### config.mk
export PLATFORM = asap7
export DESIGN_NAME = quad_pixel_reader_flat
export DESIGN_NICKNAME = d
export VERILOG_FILES = /design/src/rtl/quad_pixel_reader_if.sv /design/src/rtl/quad_pixel_reader.sv /design/src/flat_wrapper.sv
export SDC_FILE = /design/constraint.sdc
export NUM_CORES = 1
export LEC_CHECK = 0
export BUFFER_PORTS_ARGS = -buffer_cell BUFx2_ASAP7_75t_R
export CORE_ASPECT_RATIO = 0.5
export CORE_MARGIN = 1.5
export CORE_UTILIZATION = 65
export CORNER = BC
export DETAILED_ROUTE_END_ITERATION = 6
export HOLD_SLACK_MARGIN = 15.0
export PLACE_DENSITY_LB_ADDON = 0.1
export SLEW_MARGIN = 20
export SYNTH_ARGS = -nofsm -noshare
export SYNTH_HDL_FRONTEND = slang
export SYNTH_SLANG_ARGS = --single-unit
### constraint.sdc
# times in ps, capacitances in fF
create_clock -name clk -period 460 [get_ports clk]
set_input_delay 23 -clock clk [delete_from_list [all_inputs] [get_ports clk]]
set_output_delay 23 -clock clk [all_outputs]
set_load 2 [all_outputs]
### src/rtl/quad_pixel_reader_if.sv
// quad_pixel_reader_if
//
// Bundles the tile-request controls, the dedicated data-memory read port and
// the outgoing pixel stream of quad_pixel_reader.
//
// Parameters:
//   ADDR_W - data-memory address width
//
// Signals:
//   start, cuadrante            - tile read request and tile select (row [3:2], col [1:0])
//   busy, done                  - frame in progress / one-cycle end-of-frame pulse
//   mem_rd_en, mem_addr         - read strobe and address toward data memory
//   mem_rdata                   - read data, valid one cycle after mem_rd_en
//   pixel, pixel_valid,
//   pixel_ready, pixel_last     - pixel stream
//
// Stream handshake: a pixel transfers on every rising edge where pixel_valid
// and pixel_ready are both 1. Once pixel_valid is raised it stays high, and
// pixel/pixel_last stay unchanged, until that transfer happens; pixel_ready
// may be driven freely and may depend on pixel_valid.
//
// Modports:
//   master - the reader itself
//   slave  - the memory / stream sink / requester environment
interface quad_pixel_reader_if #(
  parameter int ADDR_W = 18
);
  logic              start;
  logic [3:0]        cuadrante;
  logic              busy;
  logic              done;
  logic              mem_rd_en;
  logic [ADDR_W-1:0] mem_addr;
  logic [7:0]        mem_rdata;
  logic [7:0]        pixel;
  logic              pixel_valid;
  logic              pixel_ready;
  logic              pixel_last;

  modport master (
    input  start, cuadrante, mem_rdata, pixel_ready,
    output busy, done, mem_rd_en, mem_addr, pixel, pixel_valid, pixel_last
  );

  modport slave (
    output start, cuadrante, mem_rdata, pixel_ready,
    input  busy, done, mem_rd_en, mem_addr, pixel, pixel_valid, pixel_last
  );
endinterface

### src/rtl/quad_pixel_reader.sv
// quad_pixel_reader
//
// Reads one GRID x GRID tile of an 8-bit framebuffer back out of data memory
// and streams its pixels in raster order. Addresses are generated
// incrementally (a line-base register advances by IMG_W per tile row), and a
// two-entry credit scheme keeps reads-in-flight plus buffered pixels <= 2.
//
// Ports:
//   clk      - clock, rising edge
//   reset    - synchronous, active-high; flushes FIFO and drops any read in flight
//   bus      - quad_pixel_reader_if.master (request, memory port, pixel stream)
//   stateDbg - current FSM state (0 IDLE, 1 RUN, 2 DRAIN)
//
// Optional feature macro: QUAD_READER_BORDER_EN -- when defined, pixels on the
// tile's outer ring are replaced by 8'hFF (memory reads are unchanged).
module quad_pixel_reader #(
  parameter int IMG_W     = 400,
  parameter int IMG_H     = 400,
  parameter int GRID      = 4,
  parameter int ADDR_W    = 18,
  parameter int BASE_ADDR = 0
) (
  input  logic                 clk,
  input  logic                 reset,
  quad_pixel_reader_if.master  bus,
  output logic [1:0]           stateDbg
);

  localparam int TW = IMG_W / GRID;
  localparam int TH = IMG_H / GRID;

  localparam logic [15:0]       X_LAST     = 16'(TW - 1);
  localparam logic [15:0]       Y_LAST     = 16'(TH - 1);
  localparam logic [ADDR_W-1:0] BASE_A     = ADDR_W'(BASE_ADDR);
  localparam logic [ADDR_W-1:0] STRIDE_A   = ADDR_W'(IMG_W);
  localparam logic [ADDR_W-1:0] TILE_ROW_A = ADDR_W'(TH * IMG_W);
  localparam logic [ADDR_W-1:0] TILE_COL_A = ADDR_W'(TW);

  typedef enum logic [1:0] {
    IDLE  = 2'd0,
    RUN   = 2'd1,
    DRAIN = 2'd2
  } state_t;

  state_t            state, stateNext;
  logic [15:0]       xCnt, yCnt;
  logic [ADDR_W-1:0] addrReg, lineBase, tileOrigin;
  logic              inFlight, inFlightLast;
  logic [1:0]        fifoCount;
  logic [7:0]        headData, tailData;
  logic              headLast, tailLast;
  logic [1:0]        used;
  logic              pop, rdEn, atLastPos, pixelValid, doneReg;
  logic [7:0]        pushData;

  // Tile origin multiplies only 2-bit selects by constants; this is evaluated
  // once at start and never sits in the per-pixel address path.
  assign tileOrigin = BASE_A
                    + ADDR_W'(bus.cuadrante[3:2]) * TILE_ROW_A
                    + ADDR_W'(bus.cuadrante[1:0]) * TILE_COL_A;

  assign pixelValid = (fifoCount != 2'd0);
  assign pop        = pixelValid && bus.pixel_ready;
  assign used       = fifoCount + {1'b0, inFlight};
  // A handshake in this cycle frees a slot, so a read may reuse it at once.
  assign rdEn       = (state == RUN) && ((used < 2'd2) || pop);
  assign atLastPos  = (xCnt == X_LAST) && (yCnt == Y_LAST);

  always_comb begin
    stateNext = state;
    unique case (state)
      IDLE:    if (bus.start) stateNext = RUN;
      RUN:     if (rdEn && atLastPos) stateNext = DRAIN;
      DRAIN:   if (pop && bus.pixel_last) stateNext = IDLE;
      default: stateNext = IDLE;
    endcase
  end

`ifdef QUAD_READER_BORDER_EN
  logic inFlightBorder;

  always_ff @(posedge clk) begin
    if (reset) inFlightBorder <= 1'b0;
    else       inFlightBorder <= rdEn && ((xCnt == 16'd0) || (xCnt == X_LAST) ||
                                          (yCnt == 16'd0) || (yCnt == Y_LAST));
  end

  assign pushData = inFlightBorder ? 8'hFF : bus.mem_rdata;
`else
  assign pushData = bus.mem_rdata;
`endif

  always_ff @(posedge clk) begin
    if (reset) begin
      state        <= IDLE;
      doneReg      <= 1'b0;
      xCnt         <= '0;
      yCnt         <= '0;
      addrReg      <= '0;
      lineBase     <= '0;
      inFlight     <= 1'b0;
      inFlightLast <= 1'b0;
      fifoCount    <= '0;
      headData     <= '0;
      tailData     <= '0;
      headLast     <= 1'b0;
      tailLast     <= 1'b0;
    end else begin
      state   <= stateNext;
      doneReg <= (state == DRAIN) && pop && bus.pixel_last;

      if (state == IDLE && bus.start) begin
        xCnt     <= '0;
        yCnt     <= '0;
        addrReg  <= tileOrigin;
        lineBase <= tileOrigin;
      end else if (rdEn) begin
        if (xCnt == X_LAST) begin
          xCnt     <= '0;
          yCnt     <= yCnt + 16'd1;
          lineBase <= lineBase + STRIDE_A;
          addrReg  <= lineBase + STRIDE_A;
        end else begin
          xCnt    <= xCnt + 16'd1;
          addrReg <= addrReg + ADDR_W'(1);
        end
      end

      // One-cycle read latency: the flag marks which cycle's mem_rdata is ours.
      inFlight     <= rdEn;
      inFlightLast <= rdEn && atLastPos;

      // Two-entry FIFO; the credit rule guarantees no push into a full FIFO
      // without a simultaneous pop.
      unique case ({inFlight, pop})
        2'b10: begin
          if (fifoCount == 2'd0) begin
            headData <= pushData;
            headLast <= inFlightLast;
          end else begin
            tailData <= pushData;
            tailLast <= inFlightLast;
          end
          fifoCount <= fifoCount + 2'd1;
        end
        2'b01: begin
          headData  <= tailData;
          headLast  <= tailLast;
          fifoCount <= fifoCount - 2'd1;
        end
        2'b11: begin
          if (fifoCount == 2'd1) begin
            headData <= pushData;
            headLast <= inFlightLast;
          end else begin
            headData <= tailData;
            headLast <= tailLast;
            tailData <= pushData;
            tailLast <= inFlightLast;
          end
        end
        default: ;
      endcase
    end
  end

  assign bus.busy        = (state != IDLE);
  assign bus.done        = doneReg;
  assign bus.mem_rd_en   = rdEn;
  assign bus.mem_addr    = addrReg;
  assign bus.pixel       = headData;
  assign bus.pixel_valid = pixelValid;
  assign bus.pixel_last  = headLast && pixelValid;
  assign stateDbg        = state;

endmodule

### src/flat_wrapper.sv
// flat-port wrapper written by rule: the top's interface ports become plain ports
module quad_pixel_reader_flat 
#(
  parameter int IMG_W     = 400,
  parameter int IMG_H     = 400,
  parameter int GRID      = 4,
  parameter int ADDR_W    = 18,
  parameter int BASE_ADDR = 0
)
  (clk, reset, stateDbg, bus_start, bus_cuadrante, bus_mem_rdata, bus_pixel_ready, bus_busy, bus_done, bus_mem_rd_en, bus_mem_addr, bus_pixel, bus_pixel_valid, bus_pixel_last);
  quad_pixel_reader_if #(.ADDR_W(ADDR_W)) bus_i ();
  input  logic clk;
  input  logic reset;
  output logic [1:0] stateDbg;
  input wire logic [$bits(bus_i.start)-1:0] bus_start;
  input wire logic [$bits(bus_i.cuadrante)-1:0] bus_cuadrante;
  input wire logic [$bits(bus_i.mem_rdata)-1:0] bus_mem_rdata;
  input wire logic [$bits(bus_i.pixel_ready)-1:0] bus_pixel_ready;
  output wire logic [$bits(bus_i.busy)-1:0] bus_busy;
  output wire logic [$bits(bus_i.done)-1:0] bus_done;
  output wire logic [$bits(bus_i.mem_rd_en)-1:0] bus_mem_rd_en;
  output wire logic [$bits(bus_i.mem_addr)-1:0] bus_mem_addr;
  output wire logic [$bits(bus_i.pixel)-1:0] bus_pixel;
  output wire logic [$bits(bus_i.pixel_valid)-1:0] bus_pixel_valid;
  output wire logic [$bits(bus_i.pixel_last)-1:0] bus_pixel_last;
  assign bus_i.start = bus_start;
  assign bus_i.cuadrante = bus_cuadrante;
  assign bus_i.mem_rdata = bus_mem_rdata;
  assign bus_i.pixel_ready = bus_pixel_ready;
  assign bus_busy = bus_i.busy;
  assign bus_done = bus_i.done;
  assign bus_mem_rd_en = bus_i.mem_rd_en;
  assign bus_mem_addr = bus_i.mem_addr;
  assign bus_pixel = bus_i.pixel;
  assign bus_pixel_valid = bus_i.pixel_valid;
  assign bus_pixel_last = bus_i.pixel_last;
  quad_pixel_reader #(.IMG_W(IMG_W), .IMG_H(IMG_H), .GRID(GRID), .ADDR_W(ADDR_W), .BASE_ADDR(BASE_ADDR)) u_core (.clk(clk), .reset(reset), .bus(bus_i), .stateDbg(stateDbg));
endmodule
Yosys cells after proc, flatten, opt, wreduce, memory -nomap -nowiden
Cells that the tools add are included.

operators by class
  add/sub/neg operators = 8
  multipliers = 2
  magnitude comparators = 1
  eq/ne operators = 14
  muxes and demuxes = 24
  reductions and logical operators = 25

operators with widths
  operator                                                number
  2-to-1 mux 18 bit                                       6
  adder 16 x 1 -> 16 bit (second input constant)          2
  equality test 16 x 7 -> 1 bit (second input constant)   2
  2-to-1 mux 8 bit                                        4
  one-hot mux 8 bit (3 select lines)                      1
  adder 18 x 1 -> 18 bit (second input constant)          1
  adder 18 x 9 -> 18 bit                                  1
  adder 18 x 9 -> 18 bit (second input constant)          1
  2-to-1 mux 16 bit                                       1
  one-hot mux 8 bit (2 select lines)                      1
  multiplier 2 x 10 -> 12 bit (second input constant)     1
  nonzero test 2 bit                                      6
  logical AND 1 bit                                       9
  inequality test 2 bit (second input constant)           4
  multiplier 2 x 5 -> 7 bit (second input constant)       1
  equality test 2 x 1 -> 1 bit (second input constant)    3
  equality test 2 bit (second input constant)             3
  2-to-1 mux 2 bit                                        3
  one-hot mux 2 bit (3 select lines)                      1
  AND reduction 2 bit                                     3
  AND reduction 3 bit                                     2
  zero test 2 bit                                         2
  2-to-1 mux 1 bit                                        4
  inequality test 2 x 1 -> 1 bit (second input constant)  2
  other kinds (10)                                        10

storage, ports and cells
  flip-flop bits (word level) = 93

Longest topological paths before layout
Gate-level depths: netlist of the first run.

  word-level depth = 7
  depth in mapped cells = 9
  gate-level depth less buffers = 7

Least setup slack after synthesis of the first run
No wires, ideal clock.

  path kind = flip-flop to flip-flop
  start point = reg u_core.fifoCount[0]
  end point = reg u_core.xCnt[14]
  library setup time = 15.3 ps
  arrival = 213.8 ps
  required time = 444.7 ps
  path slack = 230.9 ps
  stages on the path, launching flop included = 8
  buffers on the path = 1
  period minus slack after synthesis = 229.1 ps
  cell sequence = DFFHQNx1 > BUFx3 > OA21x2 > NOR3x1 > OR3x1 > OR5x1 > XOR2x2 > AND3x1

on the way
  word-level cells in the longest chain between the ends = 4
  elaborated cells between the ends (all ways) = 6
  those cells by class = add/sub: 1; order compare: 1; reduce/logical: 4

ends and longest elaborated chain
  element                                                     line                                              source
  start, declared                                             quad_pixel_reader.sv:49                           logic [1:0] fifoCount;
  start signal, assigned                                      quad_pixel_reader.sv:144                          fifoCount <= fifoCount + 2'd1;
  start signal, assigned                                      quad_pixel_reader.sv:149                          fifoCount <= fifoCount - 2'd1;
  adder 2 x 1 -> 2 bit or nonzero test 2 bit (tied branches)  quad_pixel_reader.sv:64, quad_pixel_reader.sv:62
  < comparator 2 bit or logical AND 1 bit (tied branches)     quad_pixel_reader.sv:66, quad_pixel_reader.sv:63
  logical OR 1 bit (*)                                        quad_pixel_reader.sv:66                           assign rdEn = (state == RUN) && ((used < 2'd2) || pop);
  logical AND 1 bit (*)                                       quad_pixel_reader.sv:66
  end signal, assigned                                        quad_pixel_reader.sv:124                          xCnt <= xCnt + 16'd1;
  end, declared                                               quad_pixel_reader.sv:46                           logic [15:0] xCnt, yCnt;

Every way passes the cells marked *; elsewhere a longest branch is shown, timed or not.
A chain may end at the register's enable or synchronous reset.

Worst setup path in the final report of the first run
  start point = reg u_core.fifoCount[1]
  end point = reg u_core.lineBase[7]

on the way
  word-level cells in the longest chain between the ends = 6
  elaborated cells between the ends (all ways) = 8
  those cells by class = add/sub: 1; order compare: 1; reduce/logical: 6

ends and longest elaborated chain
  element                                                     line                                              source
  adder 2 x 1 -> 2 bit or nonzero test 2 bit (tied branches)  quad_pixel_reader.sv:64, quad_pixel_reader.sv:62
  < comparator 2 bit or logical AND 1 bit (tied branches)     quad_pixel_reader.sv:66, quad_pixel_reader.sv:63
  logical OR 1 bit (*)                                        quad_pixel_reader.sv:66
  logical AND 1 bit (*)                                       quad_pixel_reader.sv:66
  nonzero test 2 bit (no line) (*)                            --
  AND reduction 2 bit (no line) (*)                           --
  end signal, assigned                                        quad_pixel_reader.sv:116                          lineBase <= tileOrigin;
  end signal, assigned                                        quad_pixel_reader.sv:121                          lineBase <= lineBase + STRIDE_A;
  end, declared                                               quad_pixel_reader.sv:47                           logic [ADDR_W-1:0] addrReg, lineBase, tileOrigin;

Marked as above.

==> results of run 1 <==
## area by class of cell
type / instances / area, um2 / share of cell area [%]
Clock inverter: 1 / 0.0729 / 0.0906
Sequential cell: 91 / 26.5 / 33.0
Clock buffer: 14 / 2.26 / 2.81
Multi-Input combinational cell: 391 / 42.2 / 52.5
Inverter: 55 / 2.42 / 3.01
Timing Repair Buffer: 74 / 5.41 / 6.72
Tap cell: 54 / 1.57 / 1.96
## report_power, final
group | internal (mW) | total (mW) | switching (mW)
Sequential | 0.314 | 0.330 | 0.0164
Combinational | 0.0584 | 0.117 | 0.0581
Clock | 0.131 | 0.233 | 0.103
## placed cells by master (no fill, tap or decap), types with 2 or more instances in the layout
| cell type | netlist | final |
|---|---|---|
| XOR2x2 | 13 | 13 |
| NAND2x1 | 49 | 49 |
| NAND2x2 | 2 | 2 |
| AOI221x1 | 3 | 3 |
| AND3x1 | 25 | 25 |
| AND5x2 | 2 | 2 |
| XNOR2x2 | 19 | 19 |
| OAI21x1 | 22 | 22 |
| AND5x1 | 4 | 4 |
| BUFx4f | 0 | 2 |
| AND4x1 | 12 | 12 |
| BUFx2 | 27 | 73 |
| OR5x1 | 9 | 9 |
| OR2x2 | 19 | 19 |
| AOI211x1 | 9 | 9 |
| OR4x1 | 14 | 14 |
| DFFHQNx1 | 91 | 91 |
| AO32x1 | 4 | 4 |
| AO21x1 | 26 | 26 |
| NOR3x1 | 3 | 3 |
| BUFx4 | 0 | 9 |
| BUFx24 | 0 | 2 |
| OR3x1 | 24 | 24 |
| NOR2x1 | 28 | 28 |
| AND2x2 | 23 | 23 |
| INVx1 | 54 | 54 |
| OA211x2 | 33 | 33 |
| AOI21x1 | 12 | 12 |
| OA21x2 | 30 | 30 |
## layer usage
metal | vias to the layer above | routed length [um] | global-route usage, %
M6 | 0 | 0 | 0
M7 | - | 0 | 0
M1 | 2085 | - | -
M2 | 2748 | 569 | 22.4
M4 | 41 | 161 | 3.12
M3 | 311 | 631 | 16.9
M5 | 0 | 26 | 1.67
## critical path, delay by kind of cell (launching register included)
family           cells  cell delay [ps]
AND/OR/NAND/NOR      4              179
flip-flops           1               66
AO/OA/AOI/OAI        2               34
## worst min path at each step
stage               cells after the start  slack (ps)                      end
floorplan                               1          34       u_core.tailData[0]
global placement                        1          38          u_core.xCnt[13]
detailed placement                      1          40          u_core.xCnt[13]
CTS                                     4          15  u_core.bus.mem_addr[12]
global route                            4          15  u_core.bus.mem_addr[12]
finish                                  4          17  u_core.bus.mem_addr[12]
## sequential cells by signal, indices dropped and copies added, names as in the netlist
name	cells
u_core.tailData	8
u_core.headLast	1
u_core.bus.mem_addr	18
u_core.inFlightLast	1
u_core.xCnt	16
u_core.bus.done	1
u_core.inFlight	1
u_core.yCnt	16
u_core.lineBase	16
u_core.tailLast	1
u_core.fifoCount	2
u_core.stateDbg	2
u_core.bus.pixel	8
## cells by family after synthesis
group	Yosys count	share of synthesized area (%)
AOI/OAI and AO/OA	144	22.7
xor gates and xnor gates	32	6.97
buffers and inverters	87	6.56
DFF	91	36.1
and+or+nand+nor	215	27.7
==> out/metrics.cfg, run 1 <==
[outcome]
status=completed

[synth]
synth_seq_area_share_pct=36.1
yosysMostFrequentCell=DFFHQNx1
synth_top_area_cell=DFFHQNx1
netlist_area_um2=73.6
synth_commonest_cells=91 x DFFHQNx1, 54 x INVx1, 49 x NAND2x1
synthFlopType=DFFHQNx1
synthArstFlopShare_pct=0
synth.avg_cell_area_um2=0.129
synth_top_area_share_pct=36.1
synth_seq_cells=91
synth_cells=569
syn_nets=585
synth.yosys.warnings=1
ys_top_cells_by_area=DFFHQNx1 36%, NAND2x1 5.8%, OA211x2 5.2%
synth_cell_type_count=34

[global_route]
grt_pass1_wl_mm=2.25
grt_util_all_layers_pct=9.07
grt_pass1_vias=4722
grt-ovfl-total=0
grt_max_degree=35

[routing]
route.detailed.drc=0
vias_per_cell=7.63
drt_iter0_markers=158
drtPass1Iterations=3
wl_per_cell_um=2.04
via_count=5185
drt_wl_total_mm=1.39
ant_nets=0

[floorplan]
core.rowCount=27
die_w_um=18.0
die_h_um=10.5
dieArea_um2=190
io_pins=49
initial_core_util_pct=67.2
coreArea_um2=109

[worst_setup_path]
path_cells=NOR3x1 > OR3x1 > NAND3x1 > AND2x2 > AO21x1 > OA211x2
endpoint=u_core.lineBase[7]
path_class=reg -> reg
r2r_setup_slack_ps=168
arrival_ps=333
reg2regPathDepth=6
crit_fanout=16
start_kind=flop
critPathMaxStageDelay_ps=66
r2r-end=u_core.lineBase[7]
slowest_stage=DFFHQNx1
timing.critical_path.from=u_core.fifoCount[1]
r2r_start=u_core.fifoCount[1]
worstPathRequired_ps=501
critPathCaptureType=flop

[job]
cap_violations=0

[timing]
drv_slew=0
finClkSkew_ps=3.52
fin_ws_ps=168
fmax_mhz=3420
worstMarginPinSlew_ps=176
rsz0062_at_grt=no
setup_tns_ps=0
hold_ws_ps=17.2
hold_violations=0
relSlewSlack_pct=45.0
setup_viol=0
period_needed_ps=292
period_share_pct=63.6

[placed_design]
io_buffer_count=48
place_ws_ps=171
gp_congestion=0.557
post_dp_cell_area_um2=76.3
place_hpwl_um=977
place_inst=640

[power]
p_leak_nw=50.4
powerDensity_nw_per_um2=8450
total_power_uw=680
ir_drop_mv=2.88

[hold_path]
hold_class=in -> reg
min_from=bus_cuadrante[3]

[cells_and_area]
syn2layout_area_growth_pct=9.39
stdcell_count=680
stdcell_area_um2=80.5
nets=638
drive_gt1_share_pct=37.5
antennaDiodeCount=0
num-fill-cells=571
final_util_pct=73.6

[clock_tree]
cts_resized=0
cts-htree-levels=3
path_clk_slew_ps=20
cts_setup_buffers=0
cts_buffers=9
cts_tree=done
cts_buffer_depth=2
cts.sinks=91
holdBufCountCts=25
worstSkewPairLatency_ps=49
cts_root_buffer=BUFx4

(Power assumes the default switching activity.)
==> inputs of run 2 (changes only) <==
CORE_UTILIZATION = 60   (was 65)
clock period = 275 ps   (was 460 ps; I/O delays follow)
==> run 2 against run 1 <==
Net effect: critical path depth fell by 1; flip-flop and latch count did not move; clock power rose by 43%; via count rose by 4.3%; hold slack improved by 1.6 ps; non-clock buffer count rose by 27; power rose by 60%; first-iteration DRC count fell by 24%; wire length rose by 5.5%; core utilization fell by 3.8 points; sequential share of layout area fell by 0.71 points; largest cell class unchanged.
==> out/metrics.cfg, run 2 (synthesized netlist as in run 1, its figures left out) <==
[outcome]
status=completed

[global_route]
grt_pass1_vias=4951
grt_util_all_layers_pct=8.77
grt_pass1_wl_mm=2.36
grt_max_degree=27
grt-ovfl-total=0

[hold_path]
min_from=bus_cuadrante[3]
hold_class=in -> reg
hold_depth=5
min_to=u_core.bus.mem_addr[12]

[worst_setup_path]
r2r-end=u_core.yCnt[4]
path_cells=OA21x2 > OR3x1 > NAND2x2 > INVx2 > BUFx2
start_kind=flop
slowest_stage=DFFHQNx1
worst-path-buf-inv=2
crit_fanout=8
path_class=reg -> out
cp_top_family=simple AND/OR/NAND/NOR gates
r2r_setup_slack_ps=35
worstPathRequired_ps=261
r2r_start=u_core.xCnt[8]
reg2regPathDepth=7
arrival_ps=233
critPathMaxStageDelay_ps=45
critPathCaptureType=primary output

[clock_tree]
cts_root_buffer=BUFx4
cts.sinks=91
cts_resized=0
cts_buffers=9
cts_buffer_depth=2
worstSkewPairLatency_ps=50
cts-htree-levels=3
path_clk_slew_ps=22
cts_tree=done

[routing]
drt_wl_total_mm=1.47
route.detailed.drc=0
vias_per_cell=7.63
via_count=5408
ant_nets=0
wl_per_cell_um=2.07
drt_iter0_markers=120
drtPass1Iterations=4

[floorplan]
core.rowCount=28
die_h_um=10.8
die_w_um=18.7
dieArea_um2=202
initial_core_util_pct=62.4
io_pins=49
coreArea_um2=118

[power]
p_sw_uw=301
seqPwrFrac_pct=50.4
powerDensity_nw_per_um2=13200
internal_power_uw=789
p_leak_nw=52.0
combPwrFrac_pct=18.9
power_frac_clock_pct=30.7
swShare_pct=27.6
ir_drop_mv=4.60

[timing]
setup_tns_ps=0
rsz0062_at_grt=no
hold_violations=0
drv_slew=0
relSlewSlack_pct=66.3
fmax_mhz=4050
period_share_pct=89.8
setup_viol=0
worstMarginPinSlew_ps=108
finClkSkew_ps=4.35
fin_ws_ps=28.2
period_needed_ps=247

[placed_design]
io_buffer_count=48
place_inst=652
place_hpwl_mm=1.05
place_ws_ps=34.5
post_dp_cell_area_um2=77.3
gp_congestion=0.562

[cells_and_area]
stdcell_area_um2=82.3
nets=665
stdcell_count=709
drive_gt1_share_pct=40.1
syn2layout_area_growth_pct=11.8
antennaDiodeCount=0
largest_reg_flops=18
mostFrequentLayoutCells=91 x BUFx2, 91 x DFFHQNx1, 54 x INVx1

[job]
cap_violations=0

==> run 2: cell count changes in the layout (fill, tap and decap cells not counted) <==
cell,change
INVx3,+2
BUFx4f,-2
BUFx3,+9
BUFx6f,+1
BUFx2,+18
BUFx24,-1
==> run 2: metrics by stage <==
stage / hold slack [ps] / util, % / total power, mW
6_report: 18.9 / 69.7 / 1.09
3_5_place_dp: 37.5 / 65.5 / 0.763
4_1_cts: 17.0 / 69.7 / 1.09
3_3_place_gp: 37.4 / 65.5 / 0.762
5_1_grt: 17.1 / 69.7 / 1.12
2_1_floorplan: 24.8 / - / 0.727
==> run 2: power groups by stage <==
stage / Clock, mW / Sequential [mW] / Combinational (mW)
global route: 0.350 / 0.551 / 0.214
detailed placement: 0 / 0.569 / 0.194
finish: 0.334 / 0.550 / 0.206
CTS: 0.336 / 0.550 / 0.206
floorplan: 0 / 0.565 / 0.162
global placement: 0 / 0.569 / 0.193
==> run 2: metal layers <==
layer	vias to the layer above	wire (um)	track usage (%)
M3	290	701	17.0
M6	0	0	0
M4	41	140	2.76
M1	2139	-	-
M2	2938	597	21.4
M5	0	27	1.47
M7	-	0	0
==> run 2: how the worst max path moves through the flow <==
stage	slack, ps	from	endpoint	depth (start not counted)
detailed placement	34	u_core.xCnt[8]	u_core.yCnt[13]	6
global route	21	u_core.inFlight	bus_mem_rd_en	5
floorplan	46	u_core.fifoCount[0]	u_core.xCnt[14]	7
CTS	31	u_core.inFlight	bus_mem_rd_en	5
finish	28	u_core.inFlight	bus_mem_rd_en	5
global placement	37	u_core.xCnt[8]	u_core.yCnt[13]	6
==> run 2: cell type report <==
class	count	area, um2
Clock buffer	12	1.66
Clock inverter	3	0.219
Fill cell	660	35.7
Inverter	55	2.42
Multi-Input combinational cell	391	42.2
Sequential cell	91	26.5
Tap cell	56	1.63
Timing Repair Buffer	101	7.58
==> run 2: worst register-to-register path, delay by kind of cell (launching register included) <==
kind | cells | stage delay, ps
AND/OR/NAND/NOR | 6 | 155
flip-flops | 1 | 51
buffers and inverters | 1 | 25
==> run 2: repair_timing <==
item	4_1_cts	5_1_grt
hold buffers	42	0
setup buffers	0	0
hold endpoints to repair	38	0
==> inputs of run 3 (changes only) <==
REMOVE_ABC_BUFFERS = 1   (was default)
==> run 3 against run 2 <==
Net effect: register-to-register slack better by 2 ps; first-iteration DRC count down 26%; count of clock-buffer cells in the layout is 1 higher; critical path type unchanged; critical endpoint unchanged.
==> out/metrics.cfg, run 3 (synthesized netlist as in run 1, its figures left out) <==
[routing]
via_count=5327
route.detailed.drc=0
drt_wl_total_mm=1.43
vias_per_cell=7.51
m2_length_um=602
wl_per_cell_um=2.02
ant_nets=0
drt_iter0_markers=89
drtPass1Iterations=4
wl_m3_um=684
m4_length_um=119

[placed_design]
io_buffer_count=48
place_hpwl_mm=1.03
gp_congestion=0.559

[power]
p_leak_nw=52.3
swShare_pct=27.3
internal_power_uw=827
combPwrFrac_pct=18.1
p_sw_uw=310
ir_drop_mv=4.89
power_frac_clock_pct=33.6
seqPwrFrac_pct=48.3
powerDensity_nw_per_um2=13800
total_power_mw=1.14

[worst_setup_path]
arrival_ps=236
worst-path-buf-inv=2
critPathMaxStageDelay_ps=46
r2r_start=u_core.xCnt[3]
start_kind=flop
cp_top_family=simple AND/OR/NAND/NOR gates
slowest_stage=DFFHQNx1
path_class=reg -> out
reg2regPathDepth=7
worstPathRequired_ps=261
r2r-end=u_core.yCnt[4]
critPathCaptureType=primary output
path_cells=OA21x2 > OR3x1 > NAND2x2 > INVx2 > BUFx2
crit_fanout=8
r2r_setup_slack_ps=36

[cells_and_area]
antennaDiodeCount=0
mostFrequentLayoutCells=91 x DFFHQNx1, 90 x BUFx2, 54 x INVx1
drive_gt1_share_pct=40.1
num-fill-cells=631
nets=664
largest_reg_flops=18
layout_commonest_cell=DFFHQNx1
syn2layout_area_growth_pct=12.2

[hold_path]
hold_class=in -> reg
hold_depth=4
min_to=u_core.lineBase[10]
min_from=bus_cuadrante[2]

[timing]
finClkSkew_ps=3.70
drv_slew=0
hold_violations=0
setup_viol=0
relSlewSlack_pct=66.1
setup_tns_ps=0
period_share_pct=91.0
fmax_mhz=4000
rsz0062_at_grt=no
worstMarginPinSlew_ps=108
period_needed_ps=250

[job]
cap_violations=0

[clock_tree]
worstSkewPairLatency_ps=50
path_clk_slew_ps=21
cts-htree-levels=3
cts_buffer_depth=2
cts.sinks=91
cts_tree=done
cts_resized=0
cts_root_buffer=BUFx4
cts_buffers=9

[floorplan]
io_pins=49
core.rowCount=28
initial_core_util_pct=62.4
dieArea_um2=202
coreArea_um2=118
die_w_um=18.7
die_h_um=10.8

[global_route]
grt_pass1_wl_mm=2.33
grt_pass1_vias=4914
grt-ovfl-total=0
grt_util_all_layers_pct=8.63
grt_max_degree=26

[outcome]
status=completed

run 3: cell count changes in the layout (fill, tap and decap cells not counted):
cell	before	now
BUFx12	1	0
BUFx3	10	9
INVx6	0	1
BUFx2	91	90
BUFx4f	0	2
INVx3	3	2
BUFx24	1	2
run 3: worst max path at each step:
stage	startpoint	cells after the start	end	slack [ps]
after floorplan	u_core.stateDbg[1]	3	u_core.yCnt[13]	7
after detailed placement	u_core.xCnt[3]	6	u_core.yCnt[13]	35
after CTS	u_core.inFlight	5	bus_mem_rd_en	28
final	u_core.inFlight	5	bus_mem_rd_en	25
after global placement	u_core.xCnt[8]	6	u_core.yCnt[13]	39
after global routing	u_core.fifoCount[0]	5	bus_mem_rd_en	19
run 3: layout make-up:
class | instances | area, um2 | share of cell area (%)
clock buffer | 13 | 2.03 | 2.45
inverter | 55 | 2.42 | 2.93
timing repair buffer | 100 | 7.49 | 9.07
tap | 56 | 1.63 | 1.98
multi-input combinational | 391 | 42.2 | 51.1
clock inverter | 3 | 0.262 | 0.318
sequential | 91 | 26.5 | 32.1
run 3: stage by stage:
stage | utilization, % | hold WS [ps] | instances | worst slack, ps | area, um2
after floorplan | - | 8.48 | 537 | 7.43 | 71.2
after global placement | 65.5 | 37.3 | 651 | 39.3 | 77.2
after detailed placement | 65.5 | 37.4 | 651 | 35.4 | 77.2
after CTS | 70.0 | 17.4 | 709 | 27.8 | 82.6
after global routing | 70.0 | 17.2 | 709 | 18.7 | 82.6
final | 70.0 | 18.4 | 709 | 24.9 | 82.6
run 3: layer usage:
metal / vias to the layer above / share of wire (%) / global-route usage, %
M6: 0 / 0 / 0
M5: 0 / 1.9 / 1.55
M1: 2138 / - / -
M2: 2865 / 42 / 21.3
M3: 280 / 48 / 16.8
M7: - / 0 / 0
M4: 44 / 8.3 / 2.37
run 3: what timing repair did:
item / CTS / global route
setup buffers: 0 / 0
endpoints found under the setup margin: 0 / 0
endpoints found under the hold margin: 42 / 0
hold buffers: 42 / 0
run 3: power groups by stage:
stage | combinational, mW | clock (mW) | sequential [mW]
2_1_floorplan | 0.145 | 0 | 0.569
3_3_place_gp | 0.192 | 0 | 0.569
3_5_place_dp | 0.193 | 0 | 0.569
4_1_cts | 0.205 | 0.385 | 0.549
5_1_grt | 0.214 | 0.399 | 0.551
6_report | 0.206 | 0.382 | 0.549
run 3: worst reg2reg max path: stages (launching register included):
cell	delay, ps
DFFHQNx1	50
AND4x1	30
AND5x2	44
NAND3x1	20
BUFx3	24
OR5x1	35
NAND2x1	9
AND3x1	18
